===== src/rtl/als_pkg.sv =====
// Shared frame geometry and FSM encoding for the ALS ADC responder.
package als_pkg;
    localparam int FRAME_BITS  = 16;
    localparam int LEAD_ZEROS  = 3;
    localparam int DATA_BITS   = 8;
    localparam int TRAIL_ZEROS = 5;
    localparam int CNT_W       = 5;

    typedef enum logic [1:0] {IDLE, SHIFT, HOLD} state_t;

    function automatic logic [FRAME_BITS-1:0] build_frame(input logic [DATA_BITS-1:0] d);
        return {{LEAD_ZEROS{1'b0}}, d, {TRAIL_ZEROS{1'b0}}};
    endfunction
endpackage


===== src/rtl/als_spi_responder_if.sv =====
// SPI pin bundle between the light_sensor master and the ADC responder.
interface als_spi_responder_if;
    logic cs_n;
    logic sclk;
    logic sdo;
    logic sdo_en;

    modport master (output cs_n, sclk, input sdo, sdo_en);
    modport slave  (input cs_n, sclk, output sdo, sdo_en);
endinterface


===== src/rtl/sync_edge_detect.sv =====
// Multi-flop synchronizer plus history flop; edge pulses are derived from the
// synchronized level so they are clean single-clk strobes.
module sync_edge_detect #(
    parameter int   STAGES    = 2,
    parameter logic RESET_VAL = 1'b1
) (
    input  logic clk,
    input  logic reset_n,
    input  logic din,
    output logic level,
    output logic rise,
    output logic fall
);
    logic [STAGES-1:0] sync_q;
    logic              hist_q;

    // Reset to the idle pin level so releasing reset never fakes an edge.
    always_ff @(posedge clk or negedge reset_n) begin
        if (!reset_n) begin
            sync_q <= {STAGES{RESET_VAL}};
            hist_q <= RESET_VAL;
        end else begin
            sync_q <= {sync_q[STAGES-2:0], din};
            hist_q <= sync_q[STAGES-1];
        end
    end

    assign level = sync_q[STAGES-1];
    assign rise  = level & ~hist_q;
    assign fall  = ~level & hist_q;
endmodule


===== src/rtl/als_spi_responder.sv =====
// ADC081S021 emulator: shifts a captured sample out on SDO, framed by 3 leading
// and 5 trailing zeros, one bit per synchronized SCLK falling edge.
module als_spi_responder
    import als_pkg::*;
#(
    parameter int SYNC_STAGES = 2
) (
    input  logic                   clk,
    input  logic                   reset_n,
    als_spi_responder_if.slave     spi,
    input  logic [DATA_BITS-1:0]   sample_in,
    output logic                   frame_done,
    output logic                   frame_abort,
    output logic [15:0]            frame_count
);
    logic cs_lvl, cs_rise, cs_fall;
    logic sclk_lvl, sclk_rise, sclk_fall;
    logic unused_sync;

    sync_edge_detect #(.STAGES(SYNC_STAGES), .RESET_VAL(1'b1)) u_cs_sync (
        .clk(clk), .reset_n(reset_n), .din(spi.cs_n),
        .level(cs_lvl), .rise(cs_rise), .fall(cs_fall)
    );

    sync_edge_detect #(.STAGES(SYNC_STAGES), .RESET_VAL(1'b1)) u_sclk_sync (
        .clk(clk), .reset_n(reset_n), .din(spi.sclk),
        .level(sclk_lvl), .rise(sclk_rise), .fall(sclk_fall)
    );

    assign unused_sync = ^{cs_lvl, sclk_lvl, sclk_rise};

    state_t                state_q, state_d;
    logic [FRAME_BITS-1:0] shreg_q, shreg_d;
    logic [CNT_W-1:0]      bit_cnt_q, bit_cnt_d;
    logic                  sdo_q, sdo_d;
    logic                  sdo_en_q, sdo_en_d;
    logic                  done_q, done_d;
    logic                  abort_q, abort_d;
    logic [15:0]           count_q, count_d;

    always_ff @(posedge clk or negedge reset_n) begin
        if (!reset_n) begin
            state_q   <= IDLE;
            shreg_q   <= '0;
            bit_cnt_q <= '0;
            sdo_q     <= 1'b0;
            sdo_en_q  <= 1'b0;
            done_q    <= 1'b0;
            abort_q   <= 1'b0;
            count_q   <= '0;
        end else begin
            state_q   <= state_d;
            shreg_q   <= shreg_d;
            bit_cnt_q <= bit_cnt_d;
            sdo_q     <= sdo_d;
            sdo_en_q  <= sdo_en_d;
            done_q    <= done_d;
            abort_q   <= abort_d;
            count_q   <= count_d;
        end
    end

    always_comb begin
        state_d   = state_q;
        shreg_d   = shreg_q;
        bit_cnt_d = bit_cnt_q;
        sdo_d     = sdo_q;
        sdo_en_d  = sdo_en_q;
        done_d    = 1'b0;
        abort_d   = 1'b0;
        count_d   = count_q;
        case (state_q)
            IDLE: begin
                sdo_d    = 1'b0;
                sdo_en_d = 1'b0;
                if (cs_fall) begin
                    shreg_d   = build_frame(sample_in);
                    bit_cnt_d = '0;
                    sdo_en_d  = 1'b1;
                    sdo_d     = shreg_d[FRAME_BITS-1];
                    state_d   = SHIFT;
                end
            end
            SHIFT: begin
                // A CS_N rise in the same clk as an SCLK fall ends the frame;
                // the pending shift is dropped.
                if (cs_rise) begin
                    abort_d  = 1'b1;
                    shreg_d  = '0;
                    sdo_d    = 1'b0;
                    sdo_en_d = 1'b0;
                    state_d  = IDLE;
                end else if (sclk_fall) begin
                    shreg_d   = {shreg_q[FRAME_BITS-2:0], 1'b0};
                    bit_cnt_d = CNT_W'(bit_cnt_q + 1'b1);
                    sdo_d     = shreg_q[FRAME_BITS-2];
                    if (bit_cnt_q == CNT_W'(FRAME_BITS - 1)) begin
                        sdo_d   = 1'b0;
                        state_d = HOLD;
                    end
                end
            end
            HOLD: begin
                sdo_d = 1'b0;
                if (cs_rise) begin
                    done_d   = 1'b1;
                    count_d  = count_q + 16'd1;
                    shreg_d  = '0;
                    sdo_en_d = 1'b0;
                    state_d  = IDLE;
                end
            end
            default: begin
                state_d  = IDLE;
                sdo_d    = 1'b0;
                sdo_en_d = 1'b0;
            end
        endcase
    end

    assign spi.sdo     = sdo_q;
    assign spi.sdo_en  = sdo_en_q;
    assign frame_done  = done_q;
    assign frame_abort = abort_q;
    assign frame_count = count_q;
endmodule


===== src/flat_wrapper.sv =====
// flat-port wrapper written by rule: the top's interface ports become plain ports
module als_spi_responder_flat import als_pkg::*;
#(
    parameter int SYNC_STAGES = 2
)
  (clk, reset_n, sample_in, frame_done, frame_abort, frame_count, spi_cs_n, spi_sclk, spi_sdo, spi_sdo_en);
  als_spi_responder_if spi_i ();
  input  logic clk;
  input  logic reset_n;
  input  logic [DATA_BITS-1:0] sample_in;
  output logic frame_done;
  output logic frame_abort;
  output logic [15:0] frame_count;
  input wire logic [$bits(spi_i.cs_n)-1:0] spi_cs_n;
  input wire logic [$bits(spi_i.sclk)-1:0] spi_sclk;
  output wire logic [$bits(spi_i.sdo)-1:0] spi_sdo;
  output wire logic [$bits(spi_i.sdo_en)-1:0] spi_sdo_en;
  assign spi_i.cs_n = spi_cs_n;
  assign spi_i.sclk = spi_sclk;
  assign spi_sdo = spi_i.sdo;
  assign spi_sdo_en = spi_i.sdo_en;
  als_spi_responder #(.SYNC_STAGES(SYNC_STAGES)) u_core (.clk(clk), .reset_n(reset_n), .spi(spi_i), .sample_in(sample_in), .frame_done(frame_done), .frame_abort(frame_abort), .frame_count(frame_count));
endmodule

===== config.mk =====
export PLATFORM = ihp-sg13g2
export DESIGN_NAME = als_spi_responder_flat
export DESIGN_NICKNAME = d
export VERILOG_FILES = /design/src/rtl/als_pkg.sv /design/src/rtl/als_spi_responder_if.sv /design/src/rtl/sync_edge_detect.sv /design/src/rtl/als_spi_responder.sv /design/src/flat_wrapper.sv
export SDC_FILE = /design/constraint.sdc
export NUM_CORES = 1
export LEC_CHECK = 0
export BUFFER_PORTS_ARGS = -buffer_cell sg13g2_buf_1
export CAP_MARGIN = 20
export CORE_ASPECT_RATIO = 1.1
export CORE_MARGIN = 20
export CORE_UTILIZATION = 50
export CTS_CLUSTER_SIZE = 6
export DETAILED_ROUTE_END_ITERATION = 16
export PLACE_DENSITY = 0.74
export SLEW_MARGIN = 0
export SYNTH_ARGS = -nofsm -noshare
export SYNTH_HDL_FRONTEND = slang
export SYNTH_HIERARCHICAL = 1
export SYNTH_SLANG_ARGS = --single-unit

===== constraint.sdc =====
create_clock -name clk -period 3.44 [get_ports clk]
set_clock_uncertainty 0.2 [all_clocks]
set_input_delay 0.516 -clock clk [delete_from_list [all_inputs] [get_ports clk]]
set_output_delay 0.516 -clock clk [all_outputs]
set_load 0.05 [all_outputs]

==> impl_summary.log, run 1 <==
INFO  metric run_status = completed
INFO  metric startpoint_type = flip-flop
INFO  metric numPlacedInstances = approximately 210
INFO  metric fmax = 0.664 GHz
INFO  metric post-dp-hpwl = 4.06 mm
INFO  metric synthesis.instances = around 180
INFO  metric whs_path_depth = 0
INFO  metric clockRootBuffer = sg13g2_buf_4
INFO  metric finalWeightedCongestion = 0.509
INFO  metric core.rowCount = 22
INFO  metric fp.dieArea = between 15000 and 20000 um2
INFO  metric final_cell_area = 3920 um2
INFO  metric area_delta_synth_final = 11.1%
INFO  metric drc_violation_count_after_routing = 0
INFO  metric number_of_optimization_iterations_in_the_first_detailed_route_pass = 4
INFO  metric regToRegStartpoint = u_core/u_cs_sync/hist_q
INFO  metric cap_violations = 0
INFO  metric cts_setup_buffers = 0
INFO  metric wl = about 5.2 mm
INFO  metric timing.final.setup_violations = 0
INFO  metric criticalPathCategory = reg -> reg
INFO  metric timing.final.max_slew_violations = 0
INFO  metric cts-buffers-inserted = 9
INFO  metric vias = between 1000 and 1500
INFO  metric timing.final.crit_share = 0.438
INFO  metric timing.final.hold_violations = 0
INFO  metric cp_cell_sequence = nor2b_2, nand3b_1, nor3_2, nand4_1, xnor2_1
INFO  metric critical-path-slowest-cell = sg13g2_nand3b_1
INFO  metric die_h = 128 um
INFO  metric core_area = about 6600 um2
INFO  metric worst-path-max-fanout = 6
INFO  metric fanout_violations = 0
INFO  metric ant_nets = 0
INFO  metric mostFrequentLayoutCells = sg13g2_buf_1, sg13g2_dfrbpq_1, sg13g2_nand2_1, sg13g2_o21ai_1, sg13g2_inv_1
INFO  metric antenna_violations_before_repair = 0
INFO  metric floorplan.die.width = roughly 120 um
INFO  metric setup_ws = between 1500 and 2000 ps
INFO  metric grt_usage = 0.0510
INFO  metric first_pass_grt_wire_length = about 8.4 mm
INFO  metric yosysWarnings = 6
INFO  metric clkSlewWorstSetupHoldPaths = approximately 50 ps
INFO  metric grt_setup_unrepaired = no
INFO  metric worst-endpoint-arrival = around 1400 ps
INFO  metric num-nets-final = 238
INFO  metric cp_data_required_time = 3350 ps
INFO  metric vdd_ir_drop_max = approximately 2.2 mV
INFO  metric worstHoldPathType = reg -> reg
INFO  metric startpoint_of_the_tightest_hold_check_path = u_core/u_sclk_sync/sync_q[0]
INFO  metric tritoncts_clock_tree = done
INFO  metric place_worst_setup_slack = between 1500 and 2000 ps
INFO  metric via_count_of_the_first_global_routing_pass = about 1300
INFO  metric setup.worst_path.end_class = flip-flop
INFO  metric timing.final.crit_period = roughly 1500 ps
INFO  metric post_synthesis_instance_area = between 3000 and 4000 um2
INFO  metric initial_core_util = 0.533
INFO  metric n_tap_cell = 0
INFO  metric critPathLaunch = u_core/u_cs_sync/hist_q
INFO  metric postPlaceCellArea = between 3000 and 4000 um2
INFO  metric reg2reg_setup_slack = ~1900 ps
INFO  metric critical_path.max_stage_delay = 280 ps
INFO  metric power_density_normalized_to_cell_area = 280 nW/um2
INFO  metric globalRoute.totalOverflow = 0
INFO  metric clk-insertion-delay-late = ~230 ps
INFO  metric cpLargestDelayFamily = simple AND/OR/NAND/NOR gates
INFO  metric setup-tns-final = 0 ps
INFO  metric insertedDiodeCount = 0
INFO  metric synthesis.nets = 189
INFO  metric worstSetupPathDepth = 5
INFO  metric max-clock-path-buffers = 2
INFO  metric clock_tree.htree_level_count = 3
INFO  metric rr_worst_depth = 5
INFO  metric worst_slew_pin_slew = slightly above 300 ps
INFO  metric cts.sink_count = between 40 and 50
INFO  metric io_pins = 32
INFO  metric detailedRoute.firstIterationViolations = 65
INFO  metric wl_per_cell = 22.9 um
INFO  metric critical_path.n_buffers_inverters = 0
INFO  metric buffer_ports.inserted = 31
INFO  metric grt_max_degree = 9
INFO  metric avgSynthCellArea = 19.9 um2
INFO  metric final-instance-count-excl-fill = 229
INFO  metric static-leakage-power = ~0.19 uW
INFO  metric via_per_inst = slightly below 6
INFO  metric fraction_of_layout_instances_using_a_drive_strength_above_1 = 0.0611
INFO  metric slew_headroom = 0.876
registers in the layout, indices dropped and copies added (netlist names):
register and count:
u_core/frame_count 16, u_core/shreg_q 10, u_core/bit_cnt_q 5, u_core/state_q 2, u_core/u_cs_sync/sync_q 2, u_core/u_sclk_sync/sync_q 2
u_core/frame_abort 1, u_core/frame_done 1, u_core/spi.sdo 1, u_core/spi.sdo_en 1, u_core/u_cs_sync/hist_q 1, u_core/u_sclk_sync/hist_q 1
report_power, final:
part	internal, uW	switching, uW	total, uW
clock network	100	110	210
logic	56.1	56.4	112
registers	752	24.8	777
total	909	191	1100
final cells by class:
type,count,area (um2)
fillers,338,2700
inverters,10,54.4
repair buffers,44,328
clock inverters,5,27.2
clock buffers,9,131
flip-flops and latches,43,2110
multi-input cells,118,1280
per-stage QoR:
step | utilization | hold WS [ps] | power, uW
2_1_floorplan | - | -16.4 | 874
3_3_place_gp | 0.566 | -9.78 | 891
3_5_place_dp | 0.566 | -14.5 | 898
4_1_cts | 0.592 | 14.3 | 1110
5_1_grt | 0.592 | 11.6 | 1140
6_report | 0.592 | 13.2 | 1100
what timing repair did:
item                                   4_1_cts  5_1_grt
endpoints found under the hold margin        1        0
resized for setup                            0        0
hold buffers                                 1        0
layer usage:
layer	part of all wire	global-route usage	wire, um	vias to the layer above
Metal1	-	-	-	728
Metal2	0.57	0.140	3010	566
Metal3	0.40	0.0728	2080	31
Metal4	0.028	0	148	0
Metal5	0	0	0	-
final timing paths:
kind | endpoint
setup / recovery | u_core/frame_count[12]
hold / removal | u_core/u_sclk_sync/sync_q[1]
setup reg to reg | u_core/frame_count[12]
hold reg to reg | u_core/u_sclk_sync/sync_q[1]
max in group asynchronous | u_core/spi.sdo
min in group asynchronous | u_core/frame_count[13]
No activity file was read; power rests on OpenSTA's default activity.
==> run 2: changes to the inputs <==
- ABC_AREA: default -> 1
- clock period: 3.44 -> 1.4 ns (I/O delays scaled with it)
==> run 2 against run 1 <==
  * The run now ends with setup timing unresolved
  * Final cell count is 19% higher
  * Die area fell by 3.8%
  * Utilization grew 8.9 points
  * Worst setup slack lost 2100 ps
  * Worst hold slack got worse by 1.7 ps
  * Highest routed layer unchanged
  * Critical path type unchanged
  * First-iteration DRC count shrank 9.2%
  * Routed wire length rose by 2.5%
  * Critical endpoint is now u_core/frame_count[14]
==> impl_summary.log, run 2 <==
INFO  metric run_status = finished with violations
INFO  metric violations = setup timing
INFO  metric post_synthesis_instance_area = approximately 3300 um2
INFO  metric setup_ws = -131 ps
INFO  metric power_density_normalized_to_cell_area = 810 nW/um2
INFO  metric p_int = about 2600 uW
INFO  metric insertedDiodeCount = 0
INFO  metric rr_worst_depth = 11
INFO  metric timing.final.max_slew_violations = 0
INFO  metric static-leakage-power = approximately 0.15 uW
INFO  metric initial_core_util = 0.543
INFO  metric drc_violation_count_after_routing = 0
INFO  metric criticalPathCategory = reg -> reg
INFO  metric busiest_layer = Metal2
INFO  metric via_count_of_the_first_global_routing_pass = ~1500
INFO  metric grtUsagemetal4 = 0
INFO  metric worst-path-max-fanout = 4
INFO  metric setup.worst_path.end_class = flip-flop
INFO  metric max-clock-path-buffers = 2
INFO  metric power.clock.fraction = 0.152
INFO  metric grt_max_degree = 9
INFO  metric timing.final.crit_period = approximately 1500 ps
INFO  metric ant_nets = 0
INFO  metric mostFrequentLayoutCell = sg13g2_buf_1
INFO  metric timing.final.crit_share = 1.09
INFO  metric detailed_routed_wire_length_on_metal3 = ~2.2 mm
INFO  metric global_route.usage.metal2 = 0.149
INFO  metric setup-tns-final = -383 ps
INFO  metric swShare = 0.245
INFO  metric fp.dieArea = around 15000 um2
INFO  metric cts-buffers-inserted = 9
INFO  metric dr_wl_metal4 = 70 um
INFO  metric detailedRoute.firstIterationViolations = 59
INFO  metric startpoint_type = flip-flop
INFO  metric tritoncts_clock_tree = done
INFO  metric grtUsagemetal3 = 0.0818
INFO  metric timing.final.hold_violations = 0
INFO  metric floorplan.die.width = about 120 um
INFO  metric grt_usage = 0.0556
INFO  metric clock_tree.htree_level_count = 3
INFO  metric first_pass_grt_wire_length = approximately 9.0 mm
INFO  metric n_tap_cell = 0
INFO  metric via_per_inst = between 5 and 6
INFO  metric buffer_ports.inserted = 31
INFO  metric grt_setup_unrepaired = yes
INFO  metric die_h = 126 um
INFO  metric worst-endpoint-arrival = about 1500 ps
INFO  metric combinationalPowerShare = 0.238
INFO  metric clkSlewWorstSetupHoldPaths = approximately 40 ps
INFO  metric place_worst_setup_slack = -81.1 ps
INFO  metric cts.sink_count = 43
INFO  metric n_fill_cell = between 200 and 300
INFO  metric finalWeightedCongestion = about 0.5
INFO  metric worst_slew_pin_slew = 223 ps
INFO  metric clockRootBuffer = sg13g2_buf_4
INFO  metric io_pins = 32
INFO  metric clk-insertion-delay-late = between 200 and 250 ps
INFO  metric fanout_violations = 0
INFO  metric metal2Wirelength = approximately 3.1 mm
INFO  metric number_of_optimization_iterations_in_the_first_detailed_route_pass = 4
INFO  metric yosysWarnings = 6
INFO  metric antenna_violations_before_repair = 0
INFO  metric wl = about 5.4 mm
INFO  metric core.rowCount = 21
INFO  metric mostFrequentLayoutCells = sg13g2_buf_1, sg13g2_dfrbpq_1, sg13g2_inv_1
INFO  metric whs_path_depth = 3
INFO  metric num-nets-final = around 280
INFO  metric slew_headroom = 0.911
INFO  metric synthesis.nets = 195
INFO  metric area_delta_synth_final = 25.3%
INFO  metric fraction_of_layout_instances_using_a_drive_strength_above_1 = 0.151
INFO  metric cp_data_required_time = roughly 1300 ps
INFO  metric post-dp-hpwl = a little over 4 mm
INFO  metric sw_power = 830 uW
INFO  metric fmax = 0.653 GHz
INFO  metric vias = 1424
INFO  metric synthesis.instances = 183
INFO  metric vdd_ir_drop_max = 8.10 mV
INFO  metric avgSynthCellArea = 18.2 um2
INFO  metric pwr-share-seq = 0.610
INFO  metric worstHoldPathType = in -> reg
INFO  metric core_area = 6130 um2
INFO  metric cap_violations = 0
INFO  metric largest_reg_flops = 16
INFO  metric wl_per_cell = between 15 and 20 um
INFO  metric globalRoute.totalOverflow = 0
INFO  metric timing.final.setup_violations = 5
## run 2: changes by cell type in the layout (fill, tap and decap cells not counted), sizes merged, moves of 5 or more
cell / before / now
a22oi: 0 / 8
dlygate4sd3: 1 / 7
nor3: 2 / 7
mux2: 9 / 0
nand2b: 7 / 2
inv: 15 / 33
xnor2: 13 / 5
buf: 52 / 79
nor2: 8 / 24
## run 2: critical path, cell delays in order, from the launching register on
cell	delay [ps]
sg13g2_dfrbpq_1	190
sg13g2_inv_2	30
sg13g2_nor2_2	70
sg13g2_inv_2	40
sg13g2_nor2_2	50
sg13g2_nand4_1	160
sg13g2_nor3_2	160
sg13g2_nand4_1	160
sg13g2_nor3_2	180
sg13g2_nand2_1	80
sg13g2_nand2_1	40
sg13g2_nand2_1	40
## run 2: repair_timing
action                     in CTS  in global routing
resized for setup               2                  4
setup endpoints to repair       3                 21
hold buffers                    7                  0
hold endpoints to repair        7                  0
setup buffers                   8                  8
pin swaps                       1                  8
## run 2: cell type report
| class | instances | area [um2] | area share |
|---|---|---|---|
| flip-flops and latches | 43 | 2110 | 0.506 |
| multi-input cells | 110 | 1060 | 0.255 |
| repair buffers | 77 | 666 | 0.159 |
| inverters | 28 | 174 | 0.0417 |
| clock buffers | 9 | 131 | 0.0313 |
| clock inverters | 5 | 27.2 | 0.00652 |
## run 2: final timing paths
kind                                                   to  slack, ps                          from
max in group asynchronous               u_core/shreg_q[7]        600                       reset_n
worst min-delay path                    u_core/shreg_q[9]         10                  sample_in[4]
worst min register to register  u_core/u_sclk_sync/hist_q         40  u_core/u_sclk_sync/sync_q[1]
worst max register to register     u_core/frame_count[14]       -130       u_core/u_cs_sync/hist_q
worst max-delay path               u_core/frame_count[14]       -130       u_core/u_cs_sync/hist_q
min in group asynchronous           u_core/frame_count[0]        110                       reset_n
## run 2: through the flow
| stage | util | hold WS [ps] | instances | area (um2) | total power, uW |
|---|---|---|---|---|---|
| CTS | 0.679 | 4.18 | 273 | 4160 | 3350 |
| floorplan | - | -16.4 | 183 | 3350 | 2530 |
| global route | 0.681 | 3.23 | 272 | 4170 | 3550 |
| detailed placement | 0.624 | -14.4 | 244 | 3830 | 2820 |
| global placement | 0.624 | -15.1 | 244 | 3830 | 2800 |
| finish | 0.681 | 11.5 | 272 | 4170 | 3380 |
## run 2: power groups by stage
stage / logic [uW] / clock network (uW) / registers [uW]
after floorplan: 369 / 0 / 2160
after global placement: 722 / 0 / 2080
after detailed placement: 732 / 0 / 2080
after CTS: 758 / 531 / 2060
after global routing: 898 / 575 / 2080
final: 806 / 513 / 2060
## run 2: metal layers
layer / vias to the layer above / share of wire
Metal5: - / 0
Metal1: 799 / -
Metal4: 0 / 0.013
Metal2: 605 / 0.58
Metal3: 20 / 0.41
==> run 3: changes to the inputs <==
- SYNTH_HIERARCHICAL: 1 -> default
==> run 3 against run 2 <==
  * The run still ends with setup timing unresolved
  * Largest power group unchanged
  * Highest routed layer unchanged
  * Final area rose by 0.83%
  * Worst hold slack better by 1.1 ps
  * Register-to-register slack gained 130 ps
==> impl_summary.log, run 3 <==
INFO  metric num-nets-final = about 290
INFO  metric tritoncts_clock_tree = done
INFO  metric cp_cell_sequence = nand2_1, nor2_2, nor2b_2, nand2_2, nor2b_2, nand2_2, nor2_2, nand2_2, nor2b_2, nand2_2, buf_1, xnor2_1
INFO  metric io_pins = 32
INFO  metric largest_reg_flops = 16
INFO  metric ant_nets = 0
INFO  metric finish.utilization = 0.647
INFO  metric synthTopCellsByCount = sg13g2_dfrbpq_1, sg13g2_inv_1, sg13g2_nand2_1
INFO  metric yosys-mux-area-fraction = 0
INFO  metric grt_max_degree = 9
INFO  metric cap_violations = 0
INFO  metric metal2Wirelength = roughly 2.9 mm
INFO  metric vdd_ir_drop_max = 8.23 mV
INFO  metric vias = between 1000 and 1500
INFO  metric antenna_violations_before_repair = 0
INFO  metric worstHoldPathType = in -> reg
INFO  metric detailed_routed_wire_length_on_metal3 = between 2 and 2.5 mm
INFO  metric worst-path-max-fanout = 3
INFO  metric final_cell_area = approximately 4200 um2
INFO  metric yosysWarnings = 1
INFO  metric cts.sink_count = 43
INFO  metric fanout_violations = 0
INFO  metric grt_setup_unrepaired = yes
INFO  metric ys.flop_type = sg13g2_dfrbpq_1
INFO  metric setup_ws = -6.15 ps
INFO  metric postPlaceCellArea = approximately 3800 um2
INFO  metric synth_cell_type_count = 21
INFO  metric worst-endpoint-arrival = roughly 1300 ps
INFO  metric core.rowCount = 22
INFO  metric power_density_normalized_to_cell_area = 816 nW/um2
INFO  metric buffer_ports.inserted = 31
INFO  metric cts-buffers-inserted = 9
INFO  metric drc_violation_count_after_routing = 0
INFO  metric timing.final.crit_period = between 1000 and 1500 ps
INFO  metric reg2reg_setup_slack = -6 ps
INFO  metric layout.area.seq = between 2000 and 2500 um2
INFO  metric area_delta_synth_final = 24.3%
INFO  metric number_of_optimization_iterations_in_the_first_detailed_route_pass = 4
INFO  metric synth_simple_gate_area_frac = 0.173
INFO  metric timing.final.hold_violations = 0
INFO  metric initial_core_util = 0.520
INFO  metric clock_tree.htree_level_count = 3
INFO  metric criticalPathCategory = reg -> reg
INFO  metric via_count_of_the_first_global_routing_pass = 1435
INFO  metric fraction_of_layout_instances_using_a_drive_strength_above_1 = 0.151
INFO  metric numPlacedInstances = between 200 and 250
INFO  metric critical_path.max_stage_delay = approximately 200 ps
INFO  metric n_fill_cell = between 300 and 400
INFO  metric wl_per_cell = ~19 um
INFO  metric ys_top_cells_by_area = sg13g2_dfrbpq_1, sg13g2_nand2_1, sg13g2_xnor2_1, sg13g2_o21ai_1, sg13g2_inv_1
INFO  metric synthesis.nets = 200
INFO  metric xor_xnor_share_of_the_synthesized_area = 0.0600
INFO  metric final-instance-count-excl-fill = between 200 and 300
INFO  metric timing.final.max_slew_violations = 0
INFO  metric number_of_storage_elements_in_the_synthesis_netlist = between 40 and 50
INFO  metric floorplan.die.width = roughly 120 um
INFO  metric clkSlewWorstSetupHoldPaths = 50 ps
INFO  metric synthMostInstantiatedCell = sg13g2_dfrbpq_1
INFO  metric cp_data_required_time = approximately 1300 ps
INFO  metric timing.critical_path.mode_cell = sg13g2_nand2_2
INFO  metric dr_wl_metal4 = 22 um
INFO  metric max-clock-path-buffers = 2
INFO  metric globalRoute.totalOverflow = 0
INFO  metric die_h = roughly 130 um
INFO  metric cpLargestDelayFamily = simple AND/OR/NAND/NOR gates
INFO  metric grt_usage = 0.0528
INFO  metric wl = roughly 5.2 mm
INFO  metric finalWeightedCongestion = 0.502
INFO  metric insertedDiodeCount = 0
INFO  metric first_pass_grt_wire_length = 8.33 mm
INFO  metric clockRootBuffer = sg13g2_buf_4
INFO  metric setup.worst_path.end_class = flip-flop
INFO  metric fmax = between 0.7 and 0.8 GHz
INFO  metric top_area_cell_type_share_of_the_netlist_area = 0.622
INFO  metric synth-seq-area-share = 0.622
INFO  metric critical-path-slowest-cell = sg13g2_dfrbpq_2
INFO  metric static-leakage-power = between 0.15 and 0.2 uW
INFO  metric area_occupied_by_multi_input_gates = between 1000 and 1500 um2
INFO  metric n_tap_cell = 0
INFO  metric synth_compound_area_frac = 0.0905
INFO  metric via_per_inst = ~5
INFO  metric synthesis.instances = about 190
INFO  metric violations = setup timing
INFO  metric timing.final.setup_violations = 2
INFO  metric worst_slew_pin_slew = approximately 230 ps
INFO  metric core_area = between 6000 and 7000 um2
INFO  metric clk-insertion-delay-late = approximately 230 ps
INFO  metric timing.final.crit_share = 1.00
INFO  metric run_status = finished with violations
INFO  metric post-dp-hpwl = about 3.9 mm
INFO  metric slew_headroom = 0.908
INFO  metric post_synthesis_instance_area = between 3000 and 4000 um2
INFO  metric mostFrequentLayoutCells = sg13g2_buf_1, sg13g2_dfrbpq_1, sg13g2_inv_1
INFO  metric post-synth-top-area-cell = sg13g2_dfrbpq_1
INFO  metric dominant_combinational_cell_family_by_area_after_synthesis = simple AND/OR/NAND/NOR gates
INFO  metric critical_path.n_buffers_inverters = 1
INFO  metric startpoint_type = flip-flop
INFO  metric fp.dieArea = ~15000 um2
INFO  metric avgSynthCellArea = about 18 um2
INFO  metric mostFrequentLayoutCell = sg13g2_buf_1
INFO  metric detailedRoute.firstIterationViolations = 58
-- run 3: metal layers --
metal   vias up  global-route usage  part of all wire
Metal3        8              0.0827              0.43
Metal5        -                   0                 0
Metal4        0                   0            0.0042
Metal1      810                   -                 -
Metal2      607               0.135              0.56
-- run 3: per-stage QoR --
stage / hold WS [ps] / power (uW) / worst slack, ps / setup TNS, ps
after global placement: -14.7 / 2830 / 11.9 / 0
after floorplan: -16.4 / 2620 / -87.8 / -135
after detailed placement: -14.5 / 2840 / -62.6 / -72.1
after global routing: 13.2 / 3620 / -86.4 / -640
after CTS: 0.629 / 3390 / 14.0 / 0
final: 12.6 / 3440 / -6.15 / -7.19
-- run 3: power breakdown --
| group | switching (uW) | total (uW) | internal [uW] |
|---|---|---|---|
| logic | 504 | 797 | 293 |
| clock network | 279 | 542 | 263 |
| registers | 74.6 | 2100 | 2020 |
| total | 858 | 3440 | 2580 |
-- run 3: area by class of cell --
class / count / share of cell area
clock buffers: 11 / 0.0345
multi-input cells: 113 / 0.263
repair buffers: 75 / 0.152
flip-flops and latches: 43 / 0.502
inverters: 31 / 0.0418
clock inverters: 5 / 0.00647
-- run 3: logic make-up (layout without fill, tap and decap cells) --
group / count (synthesis) / count (layout)
compound gates: 32 / 32
simple gates: 67 / 67
flops: 43 / 43
xor+xnor: 14 / 14
buf+inv: 32 / 122
-- run 3: path summary, 6_finish.rpt --
kind	start	end	depth (start not counted)
min in group asynchronous	reset_n	u_core.u_cs_sync.sync_q[0]	1
max in group asynchronous	reset_n	u_core.frame_count[3]	3
setup reg to reg	u_core.frame_count[3]	u_core.frame_count[11]	12
setup / recovery	u_core.frame_count[3]	u_core.frame_count[11]	12
hold reg to reg	u_core.u_sclk_sync.sync_q[1]	u_core.u_sclk_sync.hist_q	0
hold / removal	sample_in[3]	u_core.shreg_q[8]	3
-- run 3: repair_timing --
item,4_1_cts,5_1_grt
endpoints found under the hold margin,7,0
setup buffers,5,10
pin swaps,1,7
hold buffers,7,0
gates cloned,0,0
resized for setup,0,4
endpoints found under the setup margin,2,18
-- run 3: worst register-to-register path: stages, from the launching register on --
cell and delay, ps:
sg13g2_dfrbpq_2 200, sg13g2_nand2_1 60, sg13g2_nor2_2 60, sg13g2_nor2b_2 120, sg13g2_nand2_2 60, sg13g2_nor2b_2 70
sg13g2_nand2_2 70, sg13g2_nor2_2 80, sg13g2_nand2_2 70, sg13g2_nor2b_2 70, sg13g2_nand2_2 60, sg13g2_buf_1 80
sg13g2_xnor2_1 80
